$ cat src/rtl/step_drv_pkg.sv
// Shared types and default parameters for the step_driver block and its per-axis engine.
package step_drv_pkg;

  typedef enum logic [1:0] {
    ST_IDLE  = 2'd0,
    ST_SETUP = 2'd1,
    ST_HIGH  = 2'd2,
    ST_LOW   = 2'd3
  } axis_state_e;

  localparam int DEF_FIFO_DEPTH = 8;
  localparam int DEF_STEP_HIGH  = 4;
  localparam int DEF_STEP_LOW   = 4;
  localparam int DEF_DIR_SETUP  = 2;
  localparam int DEF_POS_W      = 16;

  function automatic int max3(input int a, input int b, input int c);
    int m;
    m = (a > b) ? a : b;
    return (m > c) ? m : c;
  endfunction

endpackage

$ cat src/rtl/step_axis.sv
// One stepper axis: request FIFO, STEP/DIR timing FSM and signed position counter.
module step_axis
  import step_drv_pkg::*;
#(
  parameter int FIFO_DEPTH = DEF_FIFO_DEPTH,
  parameter int STEP_HIGH  = DEF_STEP_HIGH,
  parameter int STEP_LOW   = DEF_STEP_LOW,
  parameter int DIR_SETUP  = DEF_DIR_SETUP,
  parameter int POS_W      = DEF_POS_W
) (
  input  logic                    pulse_clk,
  input  logic                    sys_rst_l,
  input  logic                    push_i,
  input  logic                    push_dir_i,
  input  logic                    clr_pos_i,
  output logic                    full_o,
  output logic                    empty_o,
  output logic                    idle_o,
  output logic                    step_o,
  output logic                    dir_o,
  output logic signed [POS_W-1:0] pos_o
);

  localparam int PTR_W = $clog2(FIFO_DEPTH);
  localparam int CNT_W = $clog2(max3(STEP_HIGH, STEP_LOW, DIR_SETUP) + 1);
  localparam logic [PTR_W:0] PTR_ONE = (PTR_W+1)'(1);
  localparam logic [CNT_W-1:0] CNT_ONE = CNT_W'(1);

  logic [FIFO_DEPTH-1:0] fifo_q;
  logic [PTR_W:0]        wr_ptr_q, rd_ptr_q;
  axis_state_e           state_q, state_d;
  logic [CNT_W-1:0]      cnt_q, cnt_d;
  logic                  dir_q, dir_d;
  logic                  step_q;
  logic [POS_W-1:0]      pos_q, pos_d;
  logic                  push_ok, pop, head_dir, enter_high;

  assign empty_o  = (wr_ptr_q == rd_ptr_q);
  assign full_o   = (wr_ptr_q[PTR_W] != rd_ptr_q[PTR_W]) &&
                    (wr_ptr_q[PTR_W-1:0] == rd_ptr_q[PTR_W-1:0]);
  assign push_ok  = push_i && !full_o;
  assign pop      = (state_q == ST_IDLE) && !empty_o;
  assign head_dir = fifo_q[rd_ptr_q[PTR_W-1:0]];

  // NOTE: storage carries no reset; emptiness is defined by the pointers alone,
  // so resetting them discards every buffered request without clearing the array.
  always_ff @(posedge pulse_clk) begin
    if (push_ok) fifo_q[wr_ptr_q[PTR_W-1:0]] <= push_dir_i;
  end

  // NOTE: every always_comb output gets a default first so no path can infer a latch.
  always_comb begin
    state_d = state_q;
    cnt_d   = cnt_q;
    dir_d   = dir_q;
    unique case (state_q)
      ST_IDLE: begin
        if (!empty_o) begin
          if (head_dir == dir_q) begin
            state_d = ST_HIGH;
            cnt_d   = CNT_W'(STEP_HIGH - 1);
          end else begin
            dir_d   = head_dir;
            state_d = ST_SETUP;
            cnt_d   = CNT_W'(DIR_SETUP - 1);
          end
        end
      end
      ST_SETUP: begin
        if (cnt_q == '0) begin
          state_d = ST_HIGH;
          cnt_d   = CNT_W'(STEP_HIGH - 1);
        end else begin
          cnt_d = cnt_q - CNT_ONE;
        end
      end
      ST_HIGH: begin
        if (cnt_q == '0) begin
          state_d = ST_LOW;
          cnt_d   = CNT_W'(STEP_LOW - 1);
        end else begin
          cnt_d = cnt_q - CNT_ONE;
        end
      end
      ST_LOW: begin
        if (cnt_q == '0) state_d = ST_IDLE;
        else             cnt_d   = cnt_q - CNT_ONE;
      end
      default: state_d = ST_IDLE;
    endcase
  end

  // dir_q is already the pulse direction whenever HIGH is entered.
  assign enter_high = (state_d == ST_HIGH) && (state_q != ST_HIGH);

  always_comb begin
    pos_d = pos_q;
    if (clr_pos_i)       pos_d = '0;
    else if (enter_high) pos_d = pos_q + (dir_q ? POS_W'(1) : {POS_W{1'b1}});
  end

  // NOTE: sequential state uses non-blocking assignments so all registers update together.
  always_ff @(posedge pulse_clk or negedge sys_rst_l) begin
    if (!sys_rst_l) begin
      wr_ptr_q <= '0;
      rd_ptr_q <= '0;
      state_q  <= ST_IDLE;
      cnt_q    <= '0;
      dir_q    <= 1'b0;
      step_q   <= 1'b0;
      pos_q    <= '0;
    end else begin
      if (push_ok) wr_ptr_q <= wr_ptr_q + PTR_ONE;
      if (pop)     rd_ptr_q <= rd_ptr_q + PTR_ONE;
      state_q <= state_d;
      cnt_q   <= cnt_d;
      dir_q   <= dir_d;
      step_q  <= (state_d == ST_HIGH);
      pos_q   <= pos_d;
    end
  end

  assign idle_o = (state_q == ST_IDLE);
  assign step_o = step_q;
  assign dir_o  = dir_q;
  assign pos_o  = pos_q;

endmodule

$ cat src/rtl/step_driver.sv
// Turns interpolator acc/dec pulses into buffered STEP/DIR waveforms for two axes,
// with sticky error flags, a busy indicator and a registered completion pulse.
module step_driver
  import step_drv_pkg::*;
#(
  parameter int FIFO_DEPTH = DEF_FIFO_DEPTH,
  parameter int STEP_HIGH  = DEF_STEP_HIGH,
  parameter int STEP_LOW   = DEF_STEP_LOW,
  parameter int DIR_SETUP  = DEF_DIR_SETUP,
  parameter int POS_W      = DEF_POS_W
) (
  input  logic                    pulse_clk,
  input  logic                    sys_rst_l,
  input  logic                    X_acc,
  input  logic                    X_dec,
  input  logic                    Y_acc,
  input  logic                    Y_dec,
  input  logic                    draw_overH,
  input  logic                    clr_pos,
  output logic                    X_step,
  output logic                    Y_step,
  output logic                    X_dir,
  output logic                    Y_dir,
  output logic signed [POS_W-1:0] X_pos,
  output logic signed [POS_W-1:0] Y_pos,
  output logic                    fifo_ovf,
  output logic                    cmd_err,
  output logic                    busy,
  output logic                    motion_done
);

  logic x_push, y_push, x_conflict, y_conflict;
  logic x_full, y_full, x_empty, y_empty, x_idle, y_idle;
  logic ovf_q, ovf_d, err_q, err_d;
  logic busy_q, busy_d, pending_q, pending_d, done_q, done_d;

  // Opposing requests on one axis cancel: nothing is queued and the conflict is flagged.
  assign x_push     = X_acc ^ X_dec;
  assign y_push     = Y_acc ^ Y_dec;
  assign x_conflict = X_acc & X_dec;
  assign y_conflict = Y_acc & Y_dec;

  step_axis #(
    .FIFO_DEPTH(FIFO_DEPTH), .STEP_HIGH(STEP_HIGH), .STEP_LOW(STEP_LOW),
    .DIR_SETUP(DIR_SETUP), .POS_W(POS_W)
  ) u_x_axis (
    .pulse_clk (pulse_clk), .sys_rst_l(sys_rst_l),
    .push_i    (x_push),    .push_dir_i(X_acc), .clr_pos_i(clr_pos),
    .full_o    (x_full),    .empty_o(x_empty),  .idle_o(x_idle),
    .step_o    (X_step),    .dir_o(X_dir),      .pos_o(X_pos)
  );

  step_axis #(
    .FIFO_DEPTH(FIFO_DEPTH), .STEP_HIGH(STEP_HIGH), .STEP_LOW(STEP_LOW),
    .DIR_SETUP(DIR_SETUP), .POS_W(POS_W)
  ) u_y_axis (
    .pulse_clk (pulse_clk), .sys_rst_l(sys_rst_l),
    .push_i    (y_push),    .push_dir_i(Y_acc), .clr_pos_i(clr_pos),
    .full_o    (y_full),    .empty_o(y_empty),  .idle_o(y_idle),
    .step_o    (Y_step),    .dir_o(Y_dir),      .pos_o(Y_pos)
  );

  always_comb begin
    ovf_d = ovf_q | (x_push & x_full) | (y_push & y_full);
    err_d = err_q | x_conflict | y_conflict;
    if (clr_pos) begin
      ovf_d = 1'b0;
      err_d = 1'b0;
    end
    busy_d    = !x_empty || !y_empty || !x_idle || !y_idle;
    done_d    = pending_q && !busy_d;
    // Completion consumes the pending flag even if draw_overH is re-asserted.
    pending_d = done_d ? 1'b0 : (pending_q | draw_overH);
  end

  always_ff @(posedge pulse_clk or negedge sys_rst_l) begin
    if (!sys_rst_l) begin
      ovf_q     <= 1'b0;
      err_q     <= 1'b0;
      busy_q    <= 1'b0;
      pending_q <= 1'b0;
      done_q    <= 1'b0;
    end else begin
      ovf_q     <= ovf_d;
      err_q     <= err_d;
      busy_q    <= busy_d;
      pending_q <= pending_d;
      done_q    <= done_d;
    end
  end

  assign fifo_ovf    = ovf_q;
  assign cmd_err     = err_q;
  assign busy        = busy_q;
  assign motion_done = done_q;

endmodule

$ cat config.mk
export PLATFORM = asap7
export DESIGN_NAME = step_driver
export DESIGN_NICKNAME = d
export VERILOG_FILES = /design/src/rtl/step_drv_pkg.sv /design/src/rtl/step_axis.sv /design/src/rtl/step_driver.sv
export SDC_FILE = /design/constraint.sdc
export NUM_CORES = 1
export LEC_CHECK = 0
export BUFFER_PORTS_ARGS = -buffer_cell BUFx4_ASAP7_75t_R
export CAP_MARGIN = 0
export CORE_MARGIN = 1.5
export CORE_UTILIZATION = 50
export CORNER = TC
export DETAILED_ROUTE_END_ITERATION = 12
export PLACE_DENSITY = 0.69
export SYNTH_ARGS = -nofsm -noshare
export SYNTH_HDL_FRONTEND = slang
export SYNTH_SLANG_ARGS = --single-unit
$ cat constraint.sdc
# times in ps, capacitances in fF
create_clock -name pulse_clk -period 520 [get_ports pulse_clk]
set_input_delay 78 -clock pulse_clk [delete_from_list [all_inputs] [get_ports pulse_clk]]
set_output_delay 78 -clock pulse_clk [all_outputs]
set_load 2 [all_outputs]
==> results.json, run 1 <==
{
  "yosys.cell_types.count": 46,
  "ios": 48,
  "clk_latency_ps": 66,
  "powerDensity_nw_per_um2": 17070,
  "drcViolationCount": 0,
  "vias_per_cell": 7.211,
  "clkSinkCount": 83,
  "ys_ff_latch": 83,
  "area_delta_synth_final_pct": 11.22,
  "path_clk_slew_ps": 27,
  "cp_max_fo": 11,
  "portBuffers": 47,
  "ys_seq_area_frac": 0.3695,
  "grt_pass1_wl_um": 2425,
  "cts_setup_buffers": 0,
  "ys.flop_type": "DFFASRHQNx1",
  "finClkSkew_ps": 4.873,
  "fp.dieW_um": 15.76,
  "cp-startpoint": "u_x_axis.pos_o[1]",
  "fin_area_um2": 90.48,
  "hold_class": "input pin to async pin",
  "cts_resized": 0,
  "clockBufferDepth": 2,
  "cp_data_required_time_ps": 571,
  "drv_cap": 0,
  "reg2reg_depth": 9,
  "yosys_warnings": 1,
  "grt_pass1_vias": 5154,
  "place_area_um2": 88.54,
  "num_vias": 5697,
  "worst_pin_slew_ps": 190.0,
  "setup_tns_ps": 0,
  "rrSetupSlack_ps": 103,
  "cts_buffers": 9,
  "cts_tree": "built",
  "setup_violations": 0,
  "ys_async_sr_fraction": 0.8072,
  "crit_path_start_kind": "flip-flop",
  "fmax_mhz": 2398,
  "cts_root_buf": "BUFx4",
  "finalHoldViolCount": 0,
  "min_period_ps": 417.0,
  "place_hpwl_um": 1080,
  "r2r-end": "u_x_axis.pos_o[8]",
  "path_class": "flip-flop to flip-flop",
  "wl_per_cell_um": 1.862,
  "htreeDepth": 3,
  "fin_crit_sh": 0.8019,
  "initial_utilization": 0.5162,
  "syn-cell-area_um2": 81.36,
  "r2r-start": "u_x_axis.pos_o[1]",
  "netlist_instances": 604,
  "seq_power_share": 0.287,
  "status": "complete, no violations",
  "leakage_nw": 65.85,
  "hold_buffers": 0,
  "core-area_um2": 157.6,
  "power_frac_comb": 0.628,
  "ant_nets": 0,
  "wirelength_um": 1471,
  "critPathCaptureType": "flip-flop",
  "synth_area_per_cell_um2": 0.1347,
  "rsz0062_at_grt": "false",
  "fin_util": 0.5741,
  "floorplan.rows": 46,
  "arrival_ps": 468,
  "drtIter0Drc": 157,
  "p_sw_mw": 0.6635,
  "grt_max_degree": 68,
  "ir_worst_vdd_mv": 4.268,
  "p_clk_frac": 0.086,
  "switching_share": 0.4295,
  "grt_overflow_total": 0,
  "dieArea_um2": 248.2,
  "n_antenna_cell": 0,
  "die_h_um": 15.76,
  "intPower_mw": 0.8811,
  "place_congestion": 0.5464,
  "slew_viol_final": 0,
  "drive_gt1_frac": 0.2650,
  "grt.total_usage": 0.07360,
  "fin_nets": 703,
  "slew_headroom": 0.4062,
  "dr.pass1.iters": 4
}
==> power by group through the flow <==
stage | combinational (mW) | clock [mW] | sequential, mW
2_1_floorplan | 0.934 | 0 | 0.379
3_3_place_gp | 0.959 | 0 | 0.446
3_5_place_dp | 0.968 | 0 | 0.449
4_1_cts | 0.972 | 0.134 | 0.443
5_1_grt | 1.01 | 0.140 | 0.454
6_report | 0.970 | 0.132 | 0.443
==> worst max-delay path by stage <==
| stage | to | slack (ps) | depth (start not counted) |
|---|---|---|---|
| 2_1_floorplan | u_x_axis.pos_o[8] | 130 | 10 |
| 3_3_place_gp | u_x_axis.pos_o[8] | 115 | 9 |
| 3_5_place_dp | u_x_axis.pos_o[8] | 110 | 9 |
| 4_1_cts | u_x_axis.pos_o[8] | 105 | 9 |
| 5_1_grt | u_x_axis.pos_o[8] | 92 | 9 |
| 6_report | u_x_axis.pos_o[8] | 103 | 9 |
==> sequential cells by signal, summed over array words and instances, names as in the netlist, 4 cells and up <==
register           count
u_x_axis.wr_ptr_q      4
u_x_axis.pos_o        16
u_x_axis.rd_ptr_q      4
u_y_axis.rd_ptr_q      4
u_x_axis.fifo_q        8
u_y_axis.fifo_q        8
u_y_axis.wr_ptr_q      4
u_y_axis.pos_o        16
==> cells by family after synthesis <==
logic type | synth area share
buffers and inverters | 0.08369
adder cells (fa/ha/maj) | 0.005018
flip-flops | 0.3695
XOR/XNOR | 0.09301
other | 0.0005376
AO/OA/AOI/OAI | 0.1876
AND/OR/NAND/NOR | 0.2606
==> layer usage <==
metal	up-vias	GRT usage	part of all wire	routed length (um)
M1	2192	-	-	-
M6	0	0	0	0
M4	41	0.01717	0.080	117
M2	3199	0.1729	0.40	586
M5	0	0.01992	0.021	31
M7	-	0	0	0
M3	265	0.1475	0.50	735
==> cell usage in the layout (no fill, tap or decap), types with 2 or more instances in the layout <==
cell          n
INVx1        77
DFFASRHQNx1  67
TIEHIx1      67
BUFx4        56
AND3x1       46
AO21x1       40
NAND2x1      33
XNOR2x2      30
NOR2x1       27
OR3x1        26
AOI21x1      23
OA21x2       18
AND2x2       17
OAI21x1      16
DFFHQNx1     16
XOR2x2       15
AND5x1       15
OR5x1        13
OA211x2      12
OR4x1        12
AND4x1        9
AO21x2        9
NAND3x1       6
OR2x2         6
AO32x1        6
INVx3         4
AO22x1        3
OAI22x1       3
OA31x2        3
BUFx3         3
OA22x2        2
AOI22x1       2
FAx1          2
==> critical path, cell delays in order, from the launching register on <==
cell and delay (ps):
DFFASRHQNx1 99, INVx1 33, FAx1 45, OR4x1 54, OR3x1 33, AOI22x1 21
XNOR2x2 41, OA31x2 28, XNOR2x2 28, AND2x2 19
==> cell usage after synthesis, drive strengths merged (17+ instances only) <==
library cell  number  area share
DFFASRHQN         67        0.31
AND3              48       0.053
AND2              17       0.018
NAND2             33       0.035
INV               77       0.041
XNOR2             31       0.061
AO21              49       0.054
BUF               38       0.042
AOI21             23       0.033
NOR2              27       0.029
OR3               27       0.029
OA21              18       0.023
==> cell type report <==
cell class,count,area [um2]
fillers,879,67.13
multi-input cells,405,44.44
flip-flops and latches,83,30.06
repair buffers,50,5.059
inverters,77,3.368
tie cells,67,2.931
well taps,92,2.683
clock buffers,11,1.560
clock inverters,5,0.3791
==> through the flow <==
| step | std cells | setup WS (ps) | hold WS [ps] | total power, mW |
|---|---|---|---|---|
| floorplan | 670 | 130.5 | 56.84 | 1.313 |
| global placement | 774 | 115.0 | 58.75 | 1.405 |
| detailed placement | 774 | 110.3 | 59.24 | 1.418 |
| CTS | 790 | 105.2 | 37.27 | 1.549 |
| global route | 790 | 92.18 | 35.57 | 1.609 |
| finish | 790 | 103.0 | 33.34 | 1.545 |
Note: power is estimated with default switching activity, not from simulation.
==> run 2: changes to the inputs <==
--- a/config.mk
+++ b/config.mk
@@ -11,7 +11,7 @@
 export CORE_UTILIZATION = 50
 export CORNER = TC
 export DETAILED_ROUTE_END_ITERATION = 12
-export PLACE_DENSITY = 0.69
+export PLACE_DENSITY = 0.72
 export SYNTH_ARGS = -nofsm -noshare
 export SYNTH_HDL_FRONTEND = slang
 export SYNTH_SLANG_ARGS = --single-unit
==> constraint.sdc (replaced) <==
# times in ps, capacitances in fF
create_clock -name pulse_clk -period 350 [get_ports pulse_clk]
set_input_delay 52.5 -clock pulse_clk [delete_from_list [all_inputs] [get_ports pulse_clk]]
set_output_delay 52.5 -clock pulse_clk [all_outputs]
set_load 2 [all_outputs]
==> run 2 against run 1 <==
Critical path depth stayed put. Highest routed layer unchanged. Sequential cell count stayed put. Register-to-register slack worse by 100 ps.
==> results.json, run 2 (same netlist as run 1, synthesis figures left out) <==
{
  "fp.dieW_um": 15.76,
  "fin_area_um2": 96.20,
  "rsz0062_at_grt": "true",
  "fin_crit_sh": 0.9902,
  "vias_per_cell": 7.014,
  "portBuffers": 47,
  "hold_class": "input pin to flip-flop",
  "cp-startpoint": "u_x_axis.pos_o[0]",
  "status": "complete, no violations",
  "drive_gt1_frac": 0.3360,
  "fin_total_pwr_mw": 2.463,
  "final_common_cell": "INVx1",
  "fin_util": 0.6104,
  "dieArea_um2": 248.2,
  "grt_pass1_vias": 5644,
  "dp.cells": 824,
  "most-common-layout-cells": "INVx1, DFFASRHQNx1, TIEHIx1, BUFx3, BUFx4",
  "fmax_mhz": 2886,
  "num_vias": 5969,
  "fillCellCount": 877,
  "area_delta_synth_final_pct": 18.24,
  "cts_buffers": 9,
  "floorplan.rows": 46,
  "htreeDepth": 3,
  "drcViolationCount": 0,
  "clk_latency_ps": 67,
  "grt.total_usage": 0.08012,
  "ant_nets": 0,
  "core-area_um2": 157.6,
  "place_hpwl_um": 1160,
  "grt_overflow_total": 0,
  "wirelength_um": 1586,
  "clkSinkCount": 83,
  "grt_pass1_wl_um": 2647,
  "setup_violations": 0,
  "slew_viol_final": 0,
  "grt_max_degree": 68,
  "n_antenna_cell": 0,
  "stdcell_count": 851,
  "cts_root_buf": "BUFx4",
  "initial_utilization": 0.5162,
  "setup_tns_ps": 0,
  "cp_max_fo": 3,
  "finClkSkew_ps": 4.052,
  "slew_headroom": 0.4516,
  "drv_cap": 0,
  "cts_tree": "built",
  "worst_pin_slew_ps": 175.5,
  "arrival_ps": 397,
  "leakage_nw": 75.73,
  "die_h_um": 15.76,
  "critPathCaptureType": "flip-flop",
  "clockBufferDepth": 2,
  "path_class": "flip-flop to flip-flop",
  "dr.pass1.iters": 3,
  "r2r-start": "u_x_axis.pos_o[0]",
  "ios": 48,
  "place_congestion": 0.5266,
  "finalHoldViolCount": 0,
  "crit_path_start_kind": "flip-flop",
  "powerDensity_nw_per_um2": 25600,
  "wl_per_cell_um": 1.864,
  "place_area_um2": 93.17,
  "min_from": "draw_overH",
  "fin_nets": 764,
  "path_clk_slew_ps": 28,
  "min_period_ps": 346.6,
  "drtIter0Drc": 176,
  "cp_data_required_time_ps": 401,
  "ir_worst_vdd_mv": 5.845
}
==> run 2: cell count changes in the layout (fill, tap and decap cells not counted), moves of 4 or more <==
| cell | delta |
|---|---|
| BUFx3 | +55 |
| BUFx6f | +5 |
| INVx1 | -4 |
| INVx2 | +4 |
| INVx3 | -4 |
==> run 2: final cells by class <==
class	count	area, um2	share of cell area
multi-input combinational	406	44.72	0.4648
tap	92	2.683	0.02789
inverter	77	3.426	0.03562
clock buffer	12	1.400	0.01455
sequential	83	30.06	0.3125
tie	67	2.931	0.03046
timing repair buffer	110	10.60	0.1102
clock inverter	4	0.3791	0.003941
==> run 2: timing repair <==
action | CTS | global route
hold buffers | 0 | 0
pin swaps | 0 | 7
resized for setup | 0 | 6
setup endpoints to repair | 2 | 21
cloned | 1 | 0
setup buffers | 0 | 10
==> run 2: worst paths after layout <==
| kind | to | slack [ps] | cells after the start |
|---|---|---|---|
| setup / recovery | u_x_axis.pos_o[8] | 3 | 9 |
| hold / removal | pending_q | 10 | 3 |
| setup reg to reg | u_x_axis.pos_o[8] | 3 | 9 |
| hold reg to reg | pending_q | 58 | 1 |
| max in group asynchronous | u_y_axis.wr_ptr_q[0] | 290 | 1 |
| min in group asynchronous | u_y_axis.pos_o[5] | 10 | 1 |
==> run 2: through the flow <==
| stage | setup slack, ps | hold WS [ps] |
|---|---|---|
| after floorplan | -20.57 | 31.34 |
| after global placement | 5.819 | 58.80 |
| after detailed placement | -1.026 | 59.30 |
| after CTS | -2.362 | 8.554 |
| after global routing | -4.238 | 5.145 |
| final | 3.444 | 9.782 |
==> run 2: power breakdown <==
part           internal [mW]  switching (mW)  leakage [nW]
registers              0.448           0.148          14.5
clock network         0.0794           0.107          2.22
logic                  0.905           0.775          59.1
total                   1.43            1.03          75.7
==> run 2: layer usage <==
layer | routed length, um | global-route usage | up-vias
M5 | 34 | 0.02222 | 0
M6 | 0 | 0 | 0
M3 | 810 | 0.1656 | 301
M1 | - | - | 2317
M2 | 607 | 0.1814 | 3314
M7 | 0 | 0 | -
M4 | 133 | 0.01908 | 37
==> run 2: critical path, cell delays in order, from the launching register on <==
cell and delay [ps]:
DFFASRHQNx1 69, INVx2 20, FAx1 28, OR4x1 50, OR3x1 32, AOI22x1 20, XNOR2x2 38, OA31x2 26
XNOR2x2 28, AND2x2 19
==> run 3: changes to the inputs <==
--- a/config.mk
+++ b/config.mk
@@ -7,11 +7,15 @@
 export LEC_CHECK = 0
 export BUFFER_PORTS_ARGS = -buffer_cell BUFx4_ASAP7_75t_R
 export CAP_MARGIN = 0
+export CELL_PAD_IN_SITES_DETAIL_PLACEMENT = 0
+export CELL_PAD_IN_SITES_GLOBAL_PLACEMENT = 1
 export CORE_MARGIN = 1.5
-export CORE_UTILIZATION = 50
+export CORE_UTILIZATION = 44
 export CORNER = TC
 export DETAILED_ROUTE_END_ITERATION = 12
-export PLACE_DENSITY = 0.72
+export GPL_TIMING_DRIVEN = 0
+export PLACE_DENSITY = 0.77
+export RECOVER_POWER = 50
 export SYNTH_ARGS = -nofsm -noshare
 export SYNTH_HDL_FRONTEND = slang
 export SYNTH_SLANG_ARGS = --single-unit
==> run 3 against run 2 <==
The flow now finishes with violations (slew limit, setup timing). Die area up 11%. Core utilization down 7.2 points. Critical path depth up 1. Wire length up 1.3%. Worst setup slack worse by 11 ps. Total power up 0.57%. Highest routed layer unchanged.
==> results.json, run 3 (same netlist as run 1, synthesis figures left out) <==
{
  "violations": "slew limit, setup timing",
  "drive_gt1_frac": 0.3390,
  "finClkSkew_ps": 4.381,
  "arrival_ps": 410,
  "vias_per_cell": 6.891,
  "grt.total_usage": 0.07008,
  "cts_root_buf": "BUFx4",
  "critPathCaptureType": "flip-flop",
  "grt_max_degree": 68,
  "ant_nets": 0,
  "fin_nets": 766,
  "num_vias": 5919,
  "ios": 48,
  "fin_total_pwr_mw": 2.476,
  "layout_setup_ws_ps": -7.719,
  "portBuffers": 44,
  "rrSetupSlack_ps": -8,
  "cp_cell_sequence": "BUFx6f, INVx4, FAx1, OR4x1, OR3x1, AOI22x1, XNOR2x2, OA31x2, XNOR2x2, AND2x2",
  "path_class": "flip-flop to flip-flop",
  "cts_buffers": 9,
  "clockBufferDepth": 2,
  "setup_violations": 11,
  "clkSinkCount": 83,
  "powerDensity_nw_per_um2": 25640,
  "rsz0062_at_grt": "true",
  "dp.cells": 812,
  "htreeDepth": 3,
  "drtIter0Drc": 171,
  "clk_latency_ps": 65,
  "place_hpwl_um": 1150,
  "initial_utilization": 0.4537,
  "finalHoldViolCount": 0,
  "wirelength_um": 1606,
  "fillCellCount": 981,
  "fp.dieW_um": 16.60,
  "grt_pass1_vias": 5284,
  "fin_util": 0.5386,
  "area_delta_synth_final_pct": 18.71,
  "dieArea_um2": 275.5,
  "final_common_cell": "INVx1",
  "cpPeakStageDelay_ps": 68,
  "path_common_cell": "XNOR2x2",
  "n_antenna_cell": 0,
  "dr.pass1.iters": 3,
  "grt_pass1_wl_um": 2580,
  "cts_tree": "built",
  "min_period_ps": 357.7,
  "drcViolationCount": 0,
  "grt_overflow_total": 0,
  "holdWs_ps": 10.69,
  "slew_headroom": -0.04096,
  "r2r-start": "u_x_axis.pos_o[1]",
  "most-common-layout-cells": "INVx1, DFFASRHQNx1, TIEHIx1, BUFx4, AND3x1",
  "cpMaxStageDelayCell": "DFFASRHQNx1",
  "slew_viol_final": 37,
  "cp_max_fo": 3,
  "drv_cap": 0,
  "leakage_nw": 75.71,
  "status": "complete, but fails checks",
  "cp_data_required_time_ps": 402,
  "reg2reg_depth": 10,
  "place_congestion": 0.5519,
  "whs_path_depth": 3,
  "wl_per_cell_um": 1.870,
  "floorplan.rows": 49,
  "cp-startpoint": "u_x_axis.pos_o[1]",
  "setup_tns_ps": -43.73,
  "stdcell_count": 859,
  "hold_class": "input pin to flip-flop",
  "die_h_um": 16.60,
  "hold_buffers": 0,
  "r2r-end": "u_x_axis.pos_o[8]",
  "core-area_um2": 179.3,
  "fin_crit_sh": 1.022,
  "crit_end": "u_x_axis.pos_o[8]",
  "path_clk_slew_ps": 27,
  "ir_worst_vdd_mv": 5.931,
  "worst_pin_slew_ps": 333.1,
  "fmax_mhz": 2795,
  "crit_path_start_kind": "flip-flop"
}
run 3: layout make-up:
cell class	instances	area (um2)	area share
multi-input combinational	405	44.63	0.4621
sequential	83	30.06	0.3113
timing repair buffer	75	7.159	0.07412
buffer	38	3.630	0.03759
inverter	77	3.455	0.03578
tie	67	2.931	0.03034
tap	98	2.858	0.02959
clock buffer	14	1.677	0.01736
clock inverter	2	0.1750	0.001812
run 3: what timing repair did:
item	in CTS	in global routing
endpoints found under the setup margin	21	20
pin swaps	11	15
resized for setup	9	3
gates cloned	1	0
setup buffers	21	9
run 3: report_power, final:
part | internal (mW) | total (mW) | switching [mW] | leakage, nW
clock | 0.0906 | 0.191 | 0.100 | 2.34
sequential | 0.448 | 0.560 | 0.111 | 14.5
combinational | 0.908 | 1.73 | 0.818 | 58.9
total | 1.45 | 2.48 | 1.03 | 75.7
run 3: routing by layer:
| metal | wire, um | up-vias | GRT usage |
|---|---|---|---|
| M5 | 30 | 0 | 0.01752 |
| M1 | - | 2318 | - |
| M3 | 821 | 264 | 0.1427 |
| M2 | 660 | 3295 | 0.1652 |
| M7 | 0 | - | 0 |
| M6 | 0 | 0 | 0 |
| M4 | 94 | 42 | 0.01373 |
run 3: worst min-delay path by stage:
stage                from         to  slack (ps)
3_3_place_gp    pending_q  pending_q          59
3_5_place_dp    pending_q  pending_q          60
6_report       draw_overH  pending_q          11
4_1_cts        draw_overH  pending_q           8
2_1_floorplan   sys_rst_l       busy          31
5_1_grt        draw_overH  pending_q           6
run 3: through the flow:
step	setup slack (ps)	cell area, um2
floorplan	-20.57	84.40
global placement	-38.16	91.75
detailed placement	-40.71	91.75
CTS	-9.907	95.76
global route	-14.38	96.58
finish	-7.719	96.58
run 3: worst max-delay path, delay by kind of cell (launching register included):
family          cells  cell delay [ps]
buf+inv             2               33
fa+ha+maj           1               26
compound gates      2               46
simple gates        3              103
xor+xnor            2               67
flops               1               68
